$ cat src/rtl/au_updn_cnt.sv
// Registered up/down counter with parallel load, wrap or saturate limits and
// one-cycle overflow/underflow pulses; both count paths use prefix-AND lookahead.

module au_prefix_and #(
  parameter int WIDTH = 8,
  parameter int ARCH  = 0
) (
  input  logic [WIDTH-1:0] a,
  output logic [WIDTH-1:0] p
);

  // p[i] = &a[i:0]
  function automatic logic [WIDTH-1:0] prefix_ripple(input logic [WIDTH-1:0] x);
    logic [WIDTH-1:0] r;
    r = x;
    for (int i = 1; i < WIDTH; i++) r[i] = r[i] & r[i-1];
    return r;
  endfunction

  function automatic logic [WIDTH-1:0] prefix_kogge_stone(input logic [WIDTH-1:0] x);
    logic [WIDTH-1:0] r;
    logic [WIDTH-1:0] n;
    r = x;
    for (int d = 1; d < WIDTH; d = d * 2) begin
      n = r;
      for (int i = d; i < WIDTH; i++) n[i] = r[i] & r[i-d];
      r = n;
    end
    return r;
  endfunction

  // Each level joins the upper half of every 2d block to the last bit of its lower half.
  function automatic logic [WIDTH-1:0] prefix_sklansky(input logic [WIDTH-1:0] x);
    logic [WIDTH-1:0] r;
    r = x;
    for (int d = 1; d < WIDTH; d = d * 2) begin
      for (int i = 0; i < WIDTH; i++) begin
        if ((i & d) != 0) r[i] = r[i] & r[(i / (2 * d)) * (2 * d) + d - 1];
      end
    end
    return r;
  endfunction

  generate
    if (ARCH == 1) begin : g_kogge_stone
      assign p = prefix_kogge_stone(a);
    end else if (ARCH == 2) begin : g_sklansky
      assign p = prefix_sklansky(a);
    end else begin : g_ripple
      assign p = prefix_ripple(a);
    end
  endgenerate

endmodule

module au_updn_cnt #(
  parameter int               WIDTH   = 8,
  parameter int               ARCH    = 0,
  parameter int               SAT     = 0,
  parameter logic [WIDTH-1:0] RST_VAL = '0
) (
  input  logic             clk,
  input  logic             rst,
  input  logic             ld,
  input  logic [WIDTH-1:0] ld_val,
  input  logic             en,
  input  logic             up,
  output logic [WIDTH-1:0] cnt,
  output logic             zero,
  output logic             max,
  output logic             ovf,
  output logic             unf
);

  localparam logic [WIDTH-1:0] ONE = WIDTH'(1);

  logic [WIDTH-1:0] cnt_inv;
  logic [WIDTH-1:0] inc_and;
  logic [WIDTH-1:0] dec_and;
  logic [WIDTH-1:0] cnt_inc;
  logic [WIDTH-1:0] cnt_dec;
  logic [WIDTH-1:0] cnt_nxt;
  logic             ovf_nxt;
  logic             unf_nxt;

  assign cnt_inv = ~cnt;

  au_prefix_and #(.WIDTH(WIDTH), .ARCH(ARCH)) u_inc_and (.a(cnt),     .p(inc_and));
  au_prefix_and #(.WIDTH(WIDTH), .ARCH(ARCH)) u_dec_and (.a(cnt_inv), .p(dec_and));

  // Bit i flips when every lower bit is one (increment) or zero (decrement).
  assign cnt_inc = cnt ^ ((inc_and << 1) | ONE);
  assign cnt_dec = cnt ^ ((dec_and << 1) | ONE);

  // The full-width prefix terms are the carry-out and borrow-out.
  assign max  = inc_and[WIDTH-1];
  assign zero = dec_and[WIDTH-1];

  always_comb begin
    // NOTE: every output gets a default first so no path leaves it unassigned (no latch).
    cnt_nxt = cnt;
    ovf_nxt = 1'b0;
    unf_nxt = 1'b0;
    if (ld) begin
      cnt_nxt = ld_val;
    end else if (en && up) begin
      ovf_nxt = max;
      cnt_nxt = (max && SAT != 0) ? cnt : cnt_inc;
    end else if (en) begin
      unf_nxt = zero;
      cnt_nxt = (zero && SAT != 0) ? cnt : cnt_dec;
    end
  end

  always_ff @(posedge clk or posedge rst) begin
    // NOTE: sequential state uses non-blocking assignments so all flops update together.
    if (rst) begin
      cnt <= RST_VAL;
      ovf <= 1'b0;
      unf <= 1'b0;
    end else begin
      cnt <= cnt_nxt;
      ovf <= ovf_nxt;
      unf <= unf_nxt;
    end
  end

endmodule
$ cat config.mk
export PLATFORM = asap7
export DESIGN_NAME = au_updn_cnt
export DESIGN_NICKNAME = d
export VERILOG_FILES = /design/src/rtl/au_updn_cnt.sv
export SDC_FILE = /design/constraint.sdc
export NUM_CORES = 1
export LEC_CHECK = 0
export BUFFER_PORTS_ARGS = -buffer_cell BUFx2_ASAP7_75t_R
export CORE_MARGIN = 1.5
export CORE_UTILIZATION = 46
export CORNER = BC
export CTS_CLUSTER_DIAMETER = 15
export DETAILED_ROUTE_END_ITERATION = 16
export HOLD_SLACK_MARGIN = 6.0
export PLACE_DENSITY = 0.73
export SYNTH_ARGS = -nofsm -noshare
export SYNTH_HDL_FRONTEND = slang
export SYNTH_SLANG_ARGS = --single-unit
$ cat constraint.sdc
# times in ps, capacitances in fF
create_clock -name clk -period 187 [get_ports clk]
set_clock_uncertainty 20 [all_clocks]
set_input_delay 28.05 -clock clk [delete_from_list [all_inputs] [get_ports clk]]
set_output_delay 28.05 -clock clk [all_outputs]
set_load 2 [all_outputs]
==> flow_metrics.env <==
export IMPL_setup_tns_final_ps=-48.3
export IMPL_m2_length_um=89
export IMPL_yosys_area_share_adder=0
export IMPL_violations="negative setup slack"
export IMPL_wl_per_cell_um=1.37
export IMPL_layout_setup_ws_ps=-22.3
export IMPL_period_minus_slack_ps=209
export IMPL_gp_congestion=0.496
export IMPL_synth_compound_area_frac=0.143
export IMPL_drcViolationCount=0
export IMPL_m4_length_um=18
export IMPL_clockBufferDepth=2
export IMPL_tightest_slew_ps=62.4
export IMPL_fin_crit_sh=1.12
export IMPL_rsz0062_at_grt="true"
export IMPL_dp_hpwl_um=173
export IMPL_maxSlewHeadroom=0.805
export IMPL_track_usage=0.0492
export IMPL_synth_xor_area_frac=0.139
export IMPL_r2r_setup_slack_ps=-5
export IMPL_netlist_instances=80
export IMPL_cts_tree="done"
export IMPL_htreeDepth=1
export IMPL_drv_slew=0
export IMPL_grt_max_degree=12
export IMPL_drive_gt1_frac=0.548
export IMPL_critPathArrivalTime_ps=161
export IMPL_syn_avg_cell_area_sq_um=0.131
export IMPL_firstDrtPassIters=2
export IMPL_ys_types=26
export IMPL_status="complete, but fails checks"
export IMPL_synthesis_area_sq_um=10.5
export IMPL_synthSimpleGateAreaFrac=0.245
export IMPL_power_density_mw_per_mm2=17300
export IMPL_top_layer_used="M5"
export IMPL_rr_worst_depth=6
export IMPL_clock_tree_root_cell="BUFx2"
export IMPL_seqCellArea_sq_um=3.79
export IMPL_grt_pass1_wl_um=367
export IMPL_dpl_instance_area_sq_um=13.8
export IMPL_fmax_mhz=4780
export IMPL_reg2reg_to="cnt[7]"
export IMPL_hold_class="input port to flop"
export IMPL_viasPerCell=5.36
export IMPL_grt_overflow=0
export IMPL_cp_required_ps=139
export IMPL_drv_cap=0
export IMPL_wirelength_um=232
export IMPL_die_width_um=7.77
export IMPL_critPathKind="flop to primary output"
export IMPL_ys_ff_latch=10
export IMPL_postRouteAntennaNets=0
export IMPL_cts_buffers_inserted=3
export IMPL_num_rows=17
export IMPL_synth_comb_area_leader="simple AND/OR/NAND/NOR gates"
export IMPL_multi_input_area_sq_um=5.53
export IMPL_m3_length_um=110
export IMPL_core_area_sq_um=21.8
export IMPL_end_kind="primary output"
export IMPL_clock_sinks=10
export IMPL_stdcell_area_sq_um=15.4
export IMPL_instances_no_fill=169
export IMPL_setup_violations_final=4
export IMPL_antenna_cells=0
export IMPL_num_vias=905
export IMPL_boundaryPins=25
export IMPL_startpoint_type="flop"
export IMPL_power_leakage_uw=0.00846
export IMPL_yosysWarningCount=1
export IMPL_total_power_uw=266
export IMPL_clk_pin_slew_ps=16
export IMPL_cp_startpoint="cnt[5]"
export IMPL_cp_max_fo=3
export IMPL_timing_rr_start="cnt[5]"
export IMPL_clk_latency_ps=30
export IMPL_dp_cells=150
export IMPL_port_buffer_count=24
export IMPL_final_fill_count=119
export IMPL_die_area_sq_um=60.4
export IMPL_synth_seq_area_share=0.362
export IMPL_first_global_vias=823
export IMPL_whs_ps=8.28
export IMPL_drt_iter0_drc=28
export IMPL_crit_end="max"
export IMPL_final_hold_violation_count=0
export IMPL_initial_core_util=0.480
export IMPL_fin_nets=149
export IMPL_max_vdd_ir_drop_v=0.00570
export IMPL_die_h_um=7.77
export IMPL_areaGrowthSynthToFinish_pct=46.8
-- state kept, by name (all words and copies together) (netlist names) --
name,flops
cnt,8
ovf,1
unf,1
-- layer usage --
metal / vias up / global-route usage
M1: 357 / -
M2: 479 / 0.0960
M3: 53 / 0.0975
M4: 16 / 0.0215
M5: 0 / 0.0254
M6: 0 / 0
M7: - / 0
-- repair_timing --
item | 4_1_cts | 5_1_grt
gates cloned | 0 | 0
endpoints found under the hold margin | 20 | 0
resized for setup | 2 | 2
endpoints found under the setup margin | 2 | 5
hold buffers | 13 | 0
pin swaps | 5 | 3
setup buffers | 2 | 0
-- worst min path at each step --
stage | cells after the start | endpoint | slack, ps | startpoint
3_3_place_gp | 2 | cnt[1] | 22 | rst
4_1_cts | 4 | unf | 9 | up
5_1_grt | 4 | unf | 9 | up
6_report | 4 | unf | 8 | up
2_1_floorplan | 1 | cnt[0] | 6 | rst
3_5_place_dp | 2 | cnt[1] | 22 | rst
-- worst max-delay path, cell delays in order (launching register included) --
cell         delay [ps]
DFFASRHQNx1          48
OR4x1                31
OR4x1                30
INVx1                 8
BUFx3                14
-- cells in the mapped netlist, drive strengths merged --
| master | n | area, sq um |
|---|---|---|
| AND2 | 9 | 0.787 |
| AND3 | 3 | 0.262 |
| AND4 | 4 | 0.437 |
| AND5 | 1 | 0.117 |
| AO21 | 8 | 0.700 |
| AO32 | 2 | 0.248 |
| AOI211 | 2 | 0.350 |
| BUF | 3 | 0.365 |
| DFFASRHQN | 10 | 3.79 |
| INV | 17 | 0.744 |
| NAND2 | 2 | 0.233 |
| NOR2 | 1 | 0.0875 |
| NOR3 | 1 | 0.160 |
| OA21 | 2 | 0.204 |
| OR2 | 1 | 0.0875 |
| OR3 | 2 | 0.190 |
| OR4 | 2 | 0.204 |
| TIEHI | 1 | 0.0437 |
| XNOR2 | 8 | 1.30 |
| XOR2 | 1 | 0.160 |
-- cell usage in the layout, fill, tap and decap left out, types with 2 or more instances in the layout --
cell type	instances
DFFASRHQNx1	10
OA21x2	2
INVx1	17
AND3x1	3
BUFx2	38
AND4x2	2
AOI211x1	2
AND2x2	9
AND4x1	2
BUFx3	9
XNOR2x2	7
TIEHIx1	10
OR4x1	2
AO21x1	8
-- report_power, final --
part / leakage [uW] / switching [uW] / internal, uW / total (uW)
logic: 0.00704 / 46.9 / 62.5 / 109
registers: 0.00113 / 8.04 / 71.1 / 79.1
clock network: 0.000283 / 31.6 / 45.4 / 77.1
-- per-stage QoR --
stage / setup slack (ps) / util
4_1_cts: -21.8 / 0.702
3_5_place_dp: 4.74 / 0.631
6_report: -22.3 / 0.705
3_3_place_gp: 4.03 / 0.631
5_1_grt: -27.6 / 0.705
2_1_floorplan: -1.07 / -
-- kinds of logic after synthesis --
| logic type | Yosys count |
|---|---|
| AO/OA/AOI/OAI | 14 |
| XOR/XNOR | 9 |
| buffers and inverters | 20 |
| flip-flops | 10 |
| other | 1 |
| AND/OR/NAND/NOR | 26 |
-- layout make-up --
class	instances	area share
inverters	17	0.0484
well taps	34	0.0645
flip-flops and latches	10	0.247
tie cells	10	0.0285
clock buffers	4	0.0256
repair buffers	45	0.227
multi-input cells	49	0.360
Note: power is estimated with default switching activity, not from simulation.
